File: config.mk
export PLATFORM = ihp-sg13g2
export DESIGN_NAME = vga_fetch_arbiter
export DESIGN_NICKNAME = d
export VERILOG_FILES = /design/src/rtl/vga_fetch_arbiter.sv
export SDC_FILE = /design/constraint.sdc
export NUM_CORES = 1
export LEC_CHECK = 0
export BUFFER_PORTS_ARGS = -buffer_cell sg13g2_buf_2
export CAP_MARGIN = 10
export CORE_MARGIN = 20
export CORE_UTILIZATION = 38
export CTS_CLUSTER_SIZE = 5
export DETAILED_ROUTE_END_ITERATION = 8
export PLACE_DENSITY_LB_ADDON = 0.05
export SLEW_MARGIN = 20
export SYNTH_ARGS = -nofsm -noshare
export SYNTH_HDL_FRONTEND = slang
export SYNTH_SLANG_ARGS = --single-unit
File: constraint.sdc
create_clock -name clk -period 1.4 [get_ports clk]
set_input_delay 0.14 -clock clk [delete_from_list [all_inputs] [get_ports clk]]
set_output_delay 0.14 -clock clk [all_outputs]
set_load 0.02 [all_outputs]
File: src/rtl/vga_fetch_arbiter.sv
// Shares a single-port pixel RAM between linear display prefetch (into a pixel FIFO) and host writes.
// Optional: define VGA_FETCH_UNDERRUN_CNT_EN to add a saturating underrun_cnt output.
//
// state   | meaning
// --------+-----------------------------------------------------------
// IDLE    | no display reads, host always ready
// PREFILL | read every cycle until FIFO plus in-flight read is full, host blocked
// RUN     | display reads pre-empt the host below LOW_WATER, host otherwise
// DONE    | whole frame fetched, host always ready
module vga_fetch_arbiter #(
    parameter int ACTIVE_WIDTH  = 640,
    parameter int ACTIVE_HEIGHT = 480,
    parameter int ADDR_W        = 19,
    parameter int DATA_W        = 8,
    parameter int FIFO_DEPTH    = 16,
    parameter int LOW_WATER     = 4
) (
    input  logic              clk,
    input  logic              rst,
    input  logic              frame_start,
    input  logic              de,
    output logic [DATA_W-1:0] pix_data,
    output logic              underrun,
`ifdef VGA_FETCH_UNDERRUN_CNT_EN
    output logic [15:0]       underrun_cnt,
`endif
    input  logic              host_valid,
    output logic              host_ready,
    input  logic [ADDR_W-1:0] host_addr,
    input  logic [DATA_W-1:0] host_data,
    output logic              mem_en,
    output logic              mem_we,
    output logic [ADDR_W-1:0] mem_addr,
    output logic [DATA_W-1:0] mem_wdata,
    input  logic [DATA_W-1:0] mem_rdata
);

    localparam int TOTAL = ACTIVE_WIDTH * ACTIVE_HEIGHT;
    localparam int PTR_W = $clog2(FIFO_DEPTH);
    localparam int CNT_W = $clog2(FIFO_DEPTH + 1);
    localparam logic [ADDR_W-1:0] LAST_ADDR = ADDR_W'(TOTAL - 1);
    localparam logic [ADDR_W-1:0] END_ADDR  = ADDR_W'(TOTAL);
    localparam logic [CNT_W-1:0]  DEPTH_C   = CNT_W'(FIFO_DEPTH);
    localparam logic [CNT_W-1:0]  LOW_C     = CNT_W'(LOW_WATER);

    typedef enum logic [1:0] {
        S_IDLE,
        S_PREFILL,
        S_RUN,
        S_DONE
    } state_t;

    state_t state, state_nxt;

    logic [DATA_W-1:0] fifo_mem [FIFO_DEPTH];
    logic [PTR_W-1:0]  wr_ptr, rd_ptr;
    logic [CNT_W-1:0]  occ, level;
    logic [ADDR_W-1:0] fetch_addr;
    logic              inflight;
    logic              rd_ok, rd_go, hr_int, host_go;
    logic              push, pop, fifo_empty;

    // Level counts the outstanding read so the FIFO can never be overcommitted.
    assign level      = occ + CNT_W'(inflight);
    assign fifo_empty = (occ == '0);
    assign rd_ok      = (level < DEPTH_C) && (fetch_addr < END_ADDR);
    assign push       = inflight;
    assign pop        = de && !fifo_empty;

    always_comb begin
        state_nxt = state;
        rd_go     = 1'b0;
        hr_int    = 1'b0;
        case (state)
            S_IDLE: hr_int = 1'b1;
            S_PREFILL: begin
                rd_go = rd_ok;
                if (level == DEPTH_C || fetch_addr == END_ADDR)
                    state_nxt = S_RUN;
            end
            S_RUN: begin
                rd_go = rd_ok && ((occ < LOW_C) || !host_valid);
                if ((rd_go && fetch_addr == LAST_ADDR) || fetch_addr == END_ADDR)
                    state_nxt = S_DONE;
            end
            S_DONE: hr_int = 1'b1;
            default: state_nxt = S_IDLE;
        endcase
        if (frame_start) begin
            rd_go     = 1'b0;
            state_nxt = S_PREFILL;
        end
        if (state == S_RUN)
            hr_int = !rd_go;
    end

    assign host_go    = host_valid && hr_int;
    assign host_ready = hr_int && !rst;
    assign mem_en     = (rd_go || host_go) && !rst;
    assign mem_we     = host_go && !rst;
    assign mem_addr   = rd_go ? fetch_addr : host_addr;
    assign mem_wdata  = host_data;

    always_ff @(posedge clk or posedge rst) begin
        if (rst)
            state <= S_IDLE;
        else
            state <= state_nxt;
    end

    always_ff @(posedge clk) begin
        if (push && !frame_start)
            fifo_mem[wr_ptr] <= mem_rdata;
    end

    always_ff @(posedge clk or posedge rst) begin
        if (rst) begin
            occ        <= '0;
            wr_ptr     <= '0;
            rd_ptr     <= '0;
            inflight   <= 1'b0;
            fetch_addr <= '0;
            pix_data   <= '0;
            underrun   <= 1'b0;
        end else if (frame_start) begin
            // Returning read data for the old frame is dropped with the FIFO contents.
            occ        <= '0;
            wr_ptr     <= '0;
            rd_ptr     <= '0;
            inflight   <= 1'b0;
            fetch_addr <= '0;
            underrun   <= 1'b0;
        end else begin
            inflight <= rd_go;
            if (rd_go)
                fetch_addr <= fetch_addr + 1'b1;
            if (push)
                wr_ptr <= wr_ptr + 1'b1;
            if (pop) begin
                rd_ptr   <= rd_ptr + 1'b1;
                pix_data <= fifo_mem[rd_ptr];
            end else if (de) begin
                pix_data <= '0;
                underrun <= 1'b1;
            end
            case ({push, pop})
                2'b10:   occ <= occ + 1'b1;
                2'b01:   occ <= occ - 1'b1;
                default: occ <= occ;
            endcase
        end
    end

`ifdef VGA_FETCH_UNDERRUN_CNT_EN
    logic [15:0] ucnt;

    always_ff @(posedge clk or posedge rst) begin
        if (rst)
            ucnt <= '0;
        else if (frame_start)
            ucnt <= '0;
        else if (de && fifo_empty && ucnt != 16'hFFFF)
            ucnt <= ucnt + 1'b1;
    end

    assign underrun_cnt = ucnt;
`endif

endmodule

==> metrics.md, run 1 <==
| Metric | Value |
|---|---|
| Pleak | `roughly 1400 nW` |
| Reg2reg path depth | `9` |
| Clock latency on the worst-skew pair | `0.37 ns` |
| Tap cell count | `0` |
| Power per standard cell area | `approximately 740 mW/mm^2` |
| Max-fanout violation count | `1` |
| H-tree Lvls | `5` |
| # DRC | `0` |
| Yosys reg bits | `roughly 170` |
| Kind of critical path | `flip-flop to output port` |
| CP endpoint kind | `output port` |
| Avg Inst Size Synth | `between 20 and 25 sq um` |
| CTS tree | `done` |
| Metal3 usage | `0.114` |
| # rows | `52` |
| Setup tns final | `-5.50 ns` |
| Non-filler instance count after layout | `1000` |
| Starting Density | `0.392` |
| DIE AREA | `around 0.059 sq mm` |
| Nets | `1030` |
| Bufs on Longest Clock Path | `3` |
| Antenna violations before repair | `0` |
| Proportion of layout cells with a drive suffix above 1 | `0.177` |
| Worst Path Arrival | `1.53 ns` |
| Final setup margin | `-0.274 ns` |
| Tightest Pin Transition | `approximately 0.31 ns` |
| Drt total wl | `just under 30000 um` |
| Number of global-route vias before repair | `6435` |
| Largest net degree at the start of global routing | `17` |
| Post-Syn Instances | `697` |
| Starting DRT DRC Count | `roughly 200` |
| Worst Skew | `between 0.005 and 0.006 ns` |
| GRT Metal2 Usage | `0.162` |
| Status | `complete, but fails checks` |
| DR vias/cell | `roughly 5.7` |
| Total gr overflow | `0` |
| Ports | `79` |
| RePlAce Congestion | `0.476` |
| First-pass iteration count of the detailed router | `4` |
| YS warnings | `1` |
| Final setup fails | `23` |
| Main area contributors after synthesis | `dfrbpq_1 (54%), mux2_1 (18%), mux4_1 (7.8%)` |
| RSZ-0062 raised after global routing | `true` |
| Unique masters post-synth | `32` |
| DP Wirelength | `between 20000 and 25000 um` |
| Die height | `242 um` |
| Fmax | `between 0.5 and 0.6 GHz` |
| Port Buffers | `62` |
| Hold Path Stages | `2` |
| Routed Antenna Nets | `0` |
| Tot GR Track Use | `0.0680` |
| Hold WC Path Type | `primary input to flip-flop` |
| Startpoint types | `flip-flop` |
| Metal4 track demand over resource | `0.000372` |
| Final worst path period share | `1.20` |
| CTS Sinks | `around 170` |
| Min Tclk post-route | `1.67 ns` |
| Post-synthesis sequential area ratio | `0.541` |
| Vias | `roughly 5700` |
| Maximum VDD drop | `7.24 mV` |
| Fin. Hold Viols | `0` |
| Relative slew slack | `0.877` |
| Final core utilization | `0.494` |
| TritonCTS buffer count | `49` |
| Area Overhead vs Synth | `26.1%` |
| Post-synth top area cell | `dfrbpq_1` |
| Diodes inserted | `0` |
| Post-Place Cells | `924` |
| Top cell type's share of synthesized area | `0.541` |
| Total core area | `a little under 0.04 sq mm` |
| Max-slew violations | `0` |
| Post-Syn Area | `approximately 0.016 sq mm` |
| Max-cap violations | `0` |
| Clock transition at the registers of the reported paths | `roughly 0.030 ns` |
| Die width | `242 um` |
| GRT busiest layer | `Metal2` |
| Req. time, crit path | `1.26 ns` |
| Root buf cell | `buf_8` |
| Drt wl/cell | `29.6 um` |
| First-pass GRT wire length | `45700 um` |
| Critical path peak fanout | `5` |
| Failing checks | `fanout limit, setup timing` |
==> per-layer routing <==
metal	part of all wire	wire length (um)
Metal5	0	0
Metal4	0.0052	153
Metal3	0.46	13700
Metal2	0.53	15700
==> registers in the layout (all words and copies together) (netlist names) <==
register,cells
fifo_mem,128
fetch_addr,19
pix_data,8
occ,5
rd_ptr,4
wr_ptr,4
state,2
inflight,1
underrun,1
==> timing repair <==
action,CTS,global route
setup buffers,7,3
resized for setup,15,37
endpoints found under the hold margin,14,0
setup endpoints to repair,24,74
pin swaps,5,10
hold buffers,5,0
==> cells by family (layout without fill, tap and decap cells) <==
logic type,count (synthesis),after routing,synth area share
muxes,190,190,0.263
AOI/OAI and AO/OA,57,57,0.0384
other,1,128,0.000466
xor gates and xnor gates,14,14,0.0131
buffers and inverters,101,277,0.0529
and+or+nand+nor,162,162,0.0912
DFF,172,172,0.541
==> layout make-up <==
cell class	count	area, sq um
sequential	172	8430
tie	128	929
inverter	24	136
clock buffer	49	1500
fill	2190	20100
multi-input combinational	423	6360
timing repair buffer	192	2210
clock inverter	12	65.3
==> cell usage in the layout, fill, tap and decap left out, types with 6 or more instances in the layout <==
cell / count
a21o_1: 11
a21oi_1: 17
a22oi_1: 14
buf_1: 77
buf_16: 20
buf_2: 73
buf_4: 6
buf_8: 60
dfrbpq_1: 169
inv_1: 35
mux2_1: 158
mux4_1: 32
nand2_1: 20
nand2b_1: 8
nand3_1: 35
nand4_1: 6
nor2_1: 43
nor2b_1: 15
nor4_1: 6
o21ai_1: 8
tiehi: 128
xnor2_1: 6
xor2_1: 8
==> path summary, 6_finish.rpt <==
kind | from | end | slack [ns]
hold / removal | mem_rdata[7] | fifo_mem[4][7]$_DFFE_PP_ | 0.02
hold reg to reg | underrun$_DFFE_PP0P_ | underrun$_DFFE_PP0P_ | 0.30
setup reg to reg | occ[0]$_DFFE_PP0P_ | fetch_addr[15]$_DFFE_PP0P_ | -0.01
min in group asynchronous | rst | inflight$_DFF_PP0_ | 0.09
max in group asynchronous | rst | pix_data[5]$_DFFE_PP0P_ | 0.85
setup / recovery | occ[0]$_DFFE_PP0P_ | mem_addr[15] | -0.27
==> power by group <==
group	internal, mW	switching (mW)
sequential	7.44	0.232
combinational	1.05	0.809
clock	3.41	1.59
==> Yosys cell counts <==
master    number
a21o_1        11
a21oi_1       21
a221oi_1       3
a22oi_1       14
and2_1         5
and3_1         5
and4_1         2
buf_1         58
buf_2          9
buf_4          5
buf_8          5
dfrbpq_1     172
inv_1         24
mux2_1       158
mux4_1        32
nand2_1       20
nand2b_1       9
nand2b_2       1
nand3_1       35
nand4_1        6
nor2_1        46
nor2_2         1
nor2b_1       16
nor3_1         5
nor3_2         1
nor4_1         6
o21ai_1        8
or2_1          3
or3_1          1
tiehi          1
xnor2_1        6
xor2_1         8
==> worst max-delay path: stages, from the launching register on <==
cell,delay [ns]
dfrbpq_1,0.18
nand3_1,0.11
or3_1,0.16
a221oi_1,0.19
nand2b_2,0.09
buf_8,0.10
buf_4,0.09
mux2_1,0.16
buf_8,0.09
==> through the flow <==
| step | area, sq um | setup WS (ns) | total power [mW] | hold WS (ns) |
|---|---|---|---|---|
| floorplan | 16500 | 0.0265 | 8.88 | 0.292 |
| global placement | 17500 | 0.0379 | 9.41 | 0.280 |
| detailed placement | 17500 | 0.00218 | 9.43 | 0.280 |
| CTS | 19300 | -0.288 | 14.5 | 0.00147 |
| global route | 19600 | -0.406 | 15.1 | 0.00879 |
| finish | 19600 | -0.274 | 14.5 | 0.0205 |
(Power assumes the default switching activity.)
==> inputs of run 2 (changes only) <==
--- a/config.mk
+++ b/config.mk
@@ -6,11 +6,12 @@
 export NUM_CORES = 1
 export LEC_CHECK = 0
 export BUFFER_PORTS_ARGS = -buffer_cell sg13g2_buf_2
-export CAP_MARGIN = 10
+export CAP_MARGIN = 20
 export CORE_MARGIN = 20
 export CORE_UTILIZATION = 38
 export CTS_CLUSTER_SIZE = 5
 export DETAILED_ROUTE_END_ITERATION = 8
+export HOLD_SLACK_MARGIN = 0.03
 export PLACE_DENSITY_LB_ADDON = 0.05
 export SLEW_MARGIN = 20
 export SYNTH_ARGS = -nofsm -noshare
==> metrics.md, run 2 (synthesized netlist as in run 1, its figures left out) <==
| Metric | Value |
|---|---|
| Status | `complete, but fails checks` |
| Failing checks | `fanout limit, setup timing` |
| DP Wirelength | `22500 um (unchanged)` |
| Ports | `79 (unchanged)` |
| Fmax | `0.598 GHz (+0.16%)` |
| Total gr overflow | `0 (unchanged)` |
| Vias | `5735 (+0.17%)` |
| Design Area, Final | `0.0197 sq mm (+0.25%)` |
| Port Buffers | `62 (unchanged)` |
| Hold WC Path Type | `primary input to async pin` |
| Final core utilization | `0.495 (+0.00123)` |
| Max reg flops | `128 (unchanged)` |
| DR vias/cell | `5.72 (-0.12%)` |
| Crit path depth | `8 (unchanged)` |
| Multi-input gate area | `0.00636 sq mm (unchanged)` |
| Tightest Pin Transition | `0.310 ns (+0.000153 ns)` |
| Total core area | `0.0397 sq mm (unchanged)` |
| Drt wl/cell | `29.4 um (-0.42%)` |
| Crit-path leading delay family | `simple AND/OR/NAND/NOR gates` |
| Die width | `242 um (unchanged)` |
| Most flop-heavy register | `fifo_mem` |
| Nets | `1033 (+0.29%)` |
| Total Power | `14.5 mW (about the same)` |
| Critical path peak fanout | `5 (unchanged)` |
| Fillcell total | `2187 (-0.14%)` |
| Drt total wl | `29500 um (-0.12%)` |
| Clock latency on the worst-skew pair | `0.37 ns (about the same)` |
| Starting Density | `0.392 (unchanged)` |
| # DRC | `0 (unchanged)` |
| Reg area | `0.00843 sq mm (unchanged)` |
| Fin. Hold Viols | `0 (unchanged)` |
| Max-fanout violation count | `1 (unchanged)` |
| Root buf cell | `buf_8` |
| Max-cap violations | `0 (unchanged)` |
| Max-slew violations | `0 (unchanged)` |
| Number of global-route vias before repair | `6452 (+0.26%)` |
| Proportion of layout cells with a drive suffix above 1 | `0.176 (-0.000529)` |
| Critical path's most frequent cell | `buf_8` |
| Bufs on Longest Clock Path | `3 (unchanged)` |
| Slowest cell delay on critical path | `0.19 ns (about the same)` |
| Crit-path cells | `nand3_1 -> or3_1 -> a221oi_1 -> nand2b_2 -> buf_8 -> buf_4 -> mux2_1 -> buf_8` |
| Reg2reg path depth | `9 (unchanged)` |
| Maximum VDD drop | `7.24 mV (about the same)` |
| Startpoint types | `flip-flop` |
| Tot GR Track Use | `0.0680 (about the same)` |
| DIE AREA | `0.0587 sq mm (unchanged)` |
| Relative slew slack | `0.876 (about the same)` |
| Worst Path Buf+Inv | `3 (unchanged)` |
| Starting DRT DRC Count | `190 (-2.6%)` |
| Power per standard cell area | `739 mW/mm^2 (-0.22%)` |
| Area Overhead vs Synth | `26.5%` |
| Die height | `242 um (unchanged)` |
| H-tree Lvls | `5 (unchanged)` |
| Final setup fails | `23 (unchanged)` |
| Post-Place Cells | `924 (unchanged)` |
| First-pass iteration count of the detailed router | `4 (unchanged)` |
| CTS Sinks | `172 (unchanged)` |
| Diodes inserted | `0 (unchanged)` |
| Routed Antenna Nets | `0 (unchanged)` |
| Kind of critical path | `flip-flop to output port` |
| TritonCTS buffer count | `49 (unchanged)` |
| Non-filler instance count after layout | `1003 (+0.30%)` |
| RSZ-0062 raised after global routing | `true` |
| Largest net degree at the start of global routing | `17 (unchanged)` |
| Clock transition at the registers of the reported paths | `0.03 ns (about the same)` |
| Req. time, crit path | `1.26 ns (about the same)` |
| First-pass GRT wire length | `45700 um (about the same)` |
| Tap cell count | `0 (unchanged)` |
| Antenna violations before repair | `0 (unchanged)` |
| Worst Skew | `0.00464 ns (-0.000628 ns)` |
| Min Tclk post-route | `1.67 ns (-0.00272 ns)` |
| CP endpoint kind | `output port` |
| Worst Path Arrival | `1.53 ns (about the same)` |
| RePlAce Congestion | `0.476 (unchanged)` |
| Placed instance area | `0.0175 sq mm (unchanged)` |
| Most common cell after layout, fill and taps aside | `dfrbpq_1` |
| # rows | `52 (unchanged)` |
| Slowest cell on crit path | `a221oi_1` |
| Final worst path period share | `1.19 (-0.00194)` |
| Top flop regs | `fifo_mem x128, fetch_addr x19, pix_data x8` |
| Pleak | `1390 nW (-0.14%)` |
| CTS tree | `done` |
| Most frequent cells in the layout | `dfrbpq_1 (169), mux2_1 (158), tiehi (128)` |
| Final setup margin | `-0.272 ns (+0.00272 ns)` |
==> run 2: metal layers <==
metal   vias up  track usage  wire length [um]
Metal4        0     0.000372               191
Metal3       35        0.114             13700
Metal2     2595        0.162             15600
Metal5        -            0                 0
Metal1     3105            -                 -
==> run 2: worst paths after layout <==
kind                                       from                         end  slack, ns
max in group asynchronous                   rst     pix_data[5]$_DFFE_PP0P_       0.85
setup reg to reg             occ[0]$_DFFE_PP0P_  fetch_addr[15]$_DFFE_PP0P_      -0.01
hold / removal                              rst          inflight$_DFF_PP0_       0.09
hold reg to reg            underrun$_DFFE_PP0P_        underrun$_DFFE_PP0P_       0.30
setup / recovery             occ[0]$_DFFE_PP0P_                mem_addr[15]      -0.27
min in group clk                    frame_start          occ[2]$_DFFE_PP0P_       0.11
==> run 2: report_power, final <==
| group | total (mW) | internal (mW) | switching, mW |
|---|---|---|---|
| Sequential | 7.68 | 7.44 | 0.231 |
| Combinational | 1.87 | 1.06 | 0.810 |
| Clock | 5.00 | 3.41 | 1.59 |
==> run 2: repair_timing <==
item                       CTS  global route
hold endpoints to repair    27             0
setup endpoints to repair   24            74
setup buffers                7             3
gates resized for setup     15            37
hold buffers                 8             0
pin swaps                    5            10
==> run 2: area by class of cell <==
type | instances | area share
clock buffers | 49 | 0.0764
tie cells | 128 | 0.0472
multi-input cells | 423 | 0.323
flip-flops and latches | 172 | 0.428
inverters | 24 | 0.00691
clock inverters | 12 | 0.00332
repair buffers | 195 | 0.115
==> run 2: through the flow <==
stage	hold slack [ns]	TNS [ns]	setup slack, ns
global placement	0.280	0	0.0379
floorplan	0.292	0	0.0265
detailed placement	0.280	0	0.00218
global route	0.0846	-8.86	-0.406
CTS	0.0605	-5.94	-0.288
finish	0.0855	-5.48	-0.272
==> run 2: worst register-to-register path, stage by stage (launching register included) <==
cell and delay, ns:
dfrbpq_1 0.18, nand3_1 0.11, or3_1 0.16, a221oi_1 0.19
buf_1 0.11, buf_2 0.08, buf_8 0.08, buf_1 0.07
nand4_1 0.13, mux2_1 0.17
==> inputs of run 3 (changes only) <==
==> constraint.sdc (replaced) <==
create_clock -name clk -period 1.7 [get_ports clk]
set_input_delay 0.17 -clock clk [delete_from_list [all_inputs] [get_ports clk]]
set_output_delay 0.17 -clock clk [all_outputs]
set_load 0.02 [all_outputs]
==> metrics.md, run 3 (synthesized netlist as in run 1, its figures left out) <==
| Metric | Value |
|---|---|
| Crit-path cells | `nand3_1 -> or3_1 -> a221oi_1 -> nand2b_2 -> buf_8 -> buf_16 -> mux2_1 -> buf_8` |
| Design Area, Final | `0.0192 sq mm (-2.6%)` |
| Max reg flops | `128 (unchanged)` |
| Max-fanout violation count | `1 (unchanged)` |
| H-tree Lvls | `5 (unchanged)` |
| # rows | `52 (unchanged)` |
| Starting Density | `0.392 (unchanged)` |
| Post-Place Cells | `899 (-2.7%)` |
| Most common cell after layout, fill and taps aside | `dfrbpq_1` |
| RePlAce Congestion | `0.472 (-0.74%)` |
| Tightest Pin Transition | `0.338 ns (+0.0284 ns)` |
| Failing checks | `fanout limit, setup timing` |
| Req. time, crit path | `1.53 ns (+0.27 ns)` |
| Vias | `5682 (-0.92%)` |
| Diodes inserted | `0 (unchanged)` |
| Final worst path period share | `1.01` |
| Top flop regs | `fifo_mem x128, fetch_addr x19, pix_data x8` |
| Clock transition at the registers of the reported paths | `0.03 ns (about the same)` |
| Total gr overflow | `0 (unchanged)` |
| Tot GR Track Use | `0.0684 (+0.000410)` |
| Logic pwr share | `0.119 (-0.009)` |
| DP Wirelength | `22100 um (-1.9%)` |
| Maximum VDD drop | `7.45 mV (+2.9%)` |
| Routed Antenna Nets | `0 (unchanged)` |
| Die height | `242 um (unchanged)` |
| CTS tree | `done` |
| CTS Sinks | `172 (unchanged)` |
| Most flop-heavy register | `fifo_mem` |
| Hold WC Path Type | `primary input to flip-flop` |
| Fin. Hold Viols | `0 (unchanged)` |
| Max-slew violations | `0 (unchanged)` |
| # DRC | `0 (unchanged)` |
| Power Internal | `9.71 mW (-19%)` |
| Largest net degree at the start of global routing | `17 (unchanged)` |
| Most frequent cells in the layout | `dfrbpq_1 (168), mux2_1 (158), tiehi (128)` |
| Final setup fails | `19 (-17%)` |
| Worst Skew | `0.00731 ns (+0.00267 ns)` |
| DR vias/cell | `5.80 (+1.4%)` |
| Power per standard cell area | `619 mW/mm^2 (-16%)` |
| Critical path peak fanout | `8 (+3)` |
| CP endpoint kind | `output port` |
| Reg area | `0.00843 sq mm (about the same)` |
| Nets | `1010 (-2.2%)` |
| RSZ-0062 raised after global routing | `true` |
| Root buf cell | `buf_8` |
| Slowest cell on crit path | `dfrbpq_2` |
| Kind of critical path | `flip-flop to output port` |
| Ports | `79 (unchanged)` |
| Starting DRT DRC Count | `161 (-15%)` |
| Bufs on Longest Clock Path | `3 (unchanged)` |
| Placed instance area | `0.0171 sq mm (-2.0%)` |
| Multi-input gate area | `0.00633 sq mm (-0.49%)` |
| Final core utilization | `0.483 (-0.0128)` |
| DIE AREA | `0.0587 sq mm (unchanged)` |
| Drt wl/cell | `30.4 um (+3.3%)` |
| Proportion of layout cells with a drive suffix above 1 | `0.154 (-0.0224)` |
| Critical path's most frequent cell | `buf_8` |
| Startpoint types | `flip-flop` |
| Final setup margin | `-0.0169 ns (+0.255 ns)` |
| Worst Path Arrival | `1.55 ns (+0.02 ns)` |
| Pleak | `1400 nW (+0.97%)` |
| Min Tclk post-route | `1.72 ns` |
| Relative slew slack | `0.865 (-0.0113)` |
| Non-filler instance count after layout | `980 (-2.3%)` |
| First-pass iteration count of the detailed router | `4 (unchanged)` |
| Sw power | `2.17 mW (-17%)` |
| Fillcell total | `2261 (+3.4%)` |
| Slowest cell delay on critical path | `0.20 ns (about the same)` |
| Seq pwr share | `0.533 (+0.005)` |
| Clk pwr share | `0.348 (+0.004)` |
| Status | `complete, but fails checks` |
| Switching Fraction | `0.183 (+0.00203)` |
| Drt total wl | `29800 um (+0.92%)` |
| Antenna violations before repair | `0 (unchanged)` |
| Clock latency on the worst-skew pair | `0.37 ns (about the same)` |
| Total core area | `0.0397 sq mm (unchanged)` |
| TritonCTS buffer count | `49 (unchanged)` |
| Max-cap violations | `0 (unchanged)` |
| Number of global-route vias before repair | `6289 (-2.5%)` |
| Tap cell count | `0 (unchanged)` |
| Die width | `242 um (unchanged)` |
| Port Buffers | `62 (unchanged)` |
| Fmax | `0.582 GHz` |
| First-pass GRT wire length | `45500 um (-0.44%)` |
| Area Overhead vs Synth | `23.2%` |
run 3: metrics by stage:
stage / setup slack, ns / power [mW] / setup TNS (ns) / hold slack, ns
2_1_floorplan: 0.296 / 7.31 / 0 / 0.292
3_3_place_gp: 0.114 / 7.68 / 0 / 0.279
3_5_place_dp: 0.0858 / 7.71 / 0 / 0.292
4_1_cts: -0.0297 / 12.0 / -0.393 / 0.144
5_1_grt: -0.113 / 12.3 / -2.15 / 0.163
6_report: -0.0169 / 11.9 / -0.177 / 0.172
run 3: worst max-delay path: cells and delay by family (launching register included):
| family | cells | cell delay [ns] |
|---|---|---|
| buf+inv | 3 | 0.26 |
| compound gates | 1 | 0.20 |
| mux | 1 | 0.15 |
| simple gates | 3 | 0.37 |
| flops | 1 | 0.20 |
run 3: layer usage:
| layer | track usage | routed length (um) | part of all wire |
|---|---|---|---|
| Metal4 | 0.000149 | 288 | 0.0097 |
| Metal2 | 0.164 | 16000 | 0.54 |
| Metal3 | 0.114 | 13500 | 0.45 |
| Metal5 | 0 | 0 | 0 |
run 3: final cells by class:
type                    instances  share of cell area
flip-flops and latches        172               0.440
multi-input cells             423               0.330
repair buffers                172              0.0929
clock buffers                  49              0.0785
tie cells                     128              0.0485
inverters                      24             0.00691
clock inverters                12             0.00341
run 3: power by group through the flow:
| stage | clock [mW] | sequential [mW] | combinational (mW) |
|---|---|---|---|
| after floorplan | 0 | 6.33 | 0.981 |
| final | 4.14 | 6.33 | 1.41 |
| after CTS | 4.22 | 6.34 | 1.41 |
| after detailed placement | 0 | 6.38 | 1.33 |
| after global routing | 4.39 | 6.37 | 1.55 |
| after global placement | 0 | 6.37 | 1.31 |
run 3: timing repair:
item,in CTS,in global routing
setup endpoints to repair,22,30
pin swaps,4,4
resized for setup,23,9
setup buffers,9,3
hold endpoints to repair,26,0
hold buffers,9,0
run 3: final timing paths:
path / start / to / slack (ns) / cells past startpoint
worst max-delay path: occ[1]$_DFFE_PP0P_ / mem_addr[6] / -0.02 / 8
worst min-delay path: host_valid / state[0]$_DFFE_PP0P_ / 0.17 / 6
worst max register to register: occ[1]$_DFFE_PP0P_ / fetch_addr[11]$_DFFE_PP0P_ / 0.13 / 9
worst min register to register: underrun$_DFFE_PP0P_ / underrun$_DFFE_PP0P_ / 0.29 / 2
max in group asynchronous: rst / pix_data[5]$_DFFE_PP0P_ / 0.99 / 4
min in group asynchronous: rst / occ[3]$_DFFE_PP0P_ / 0.19 / 2
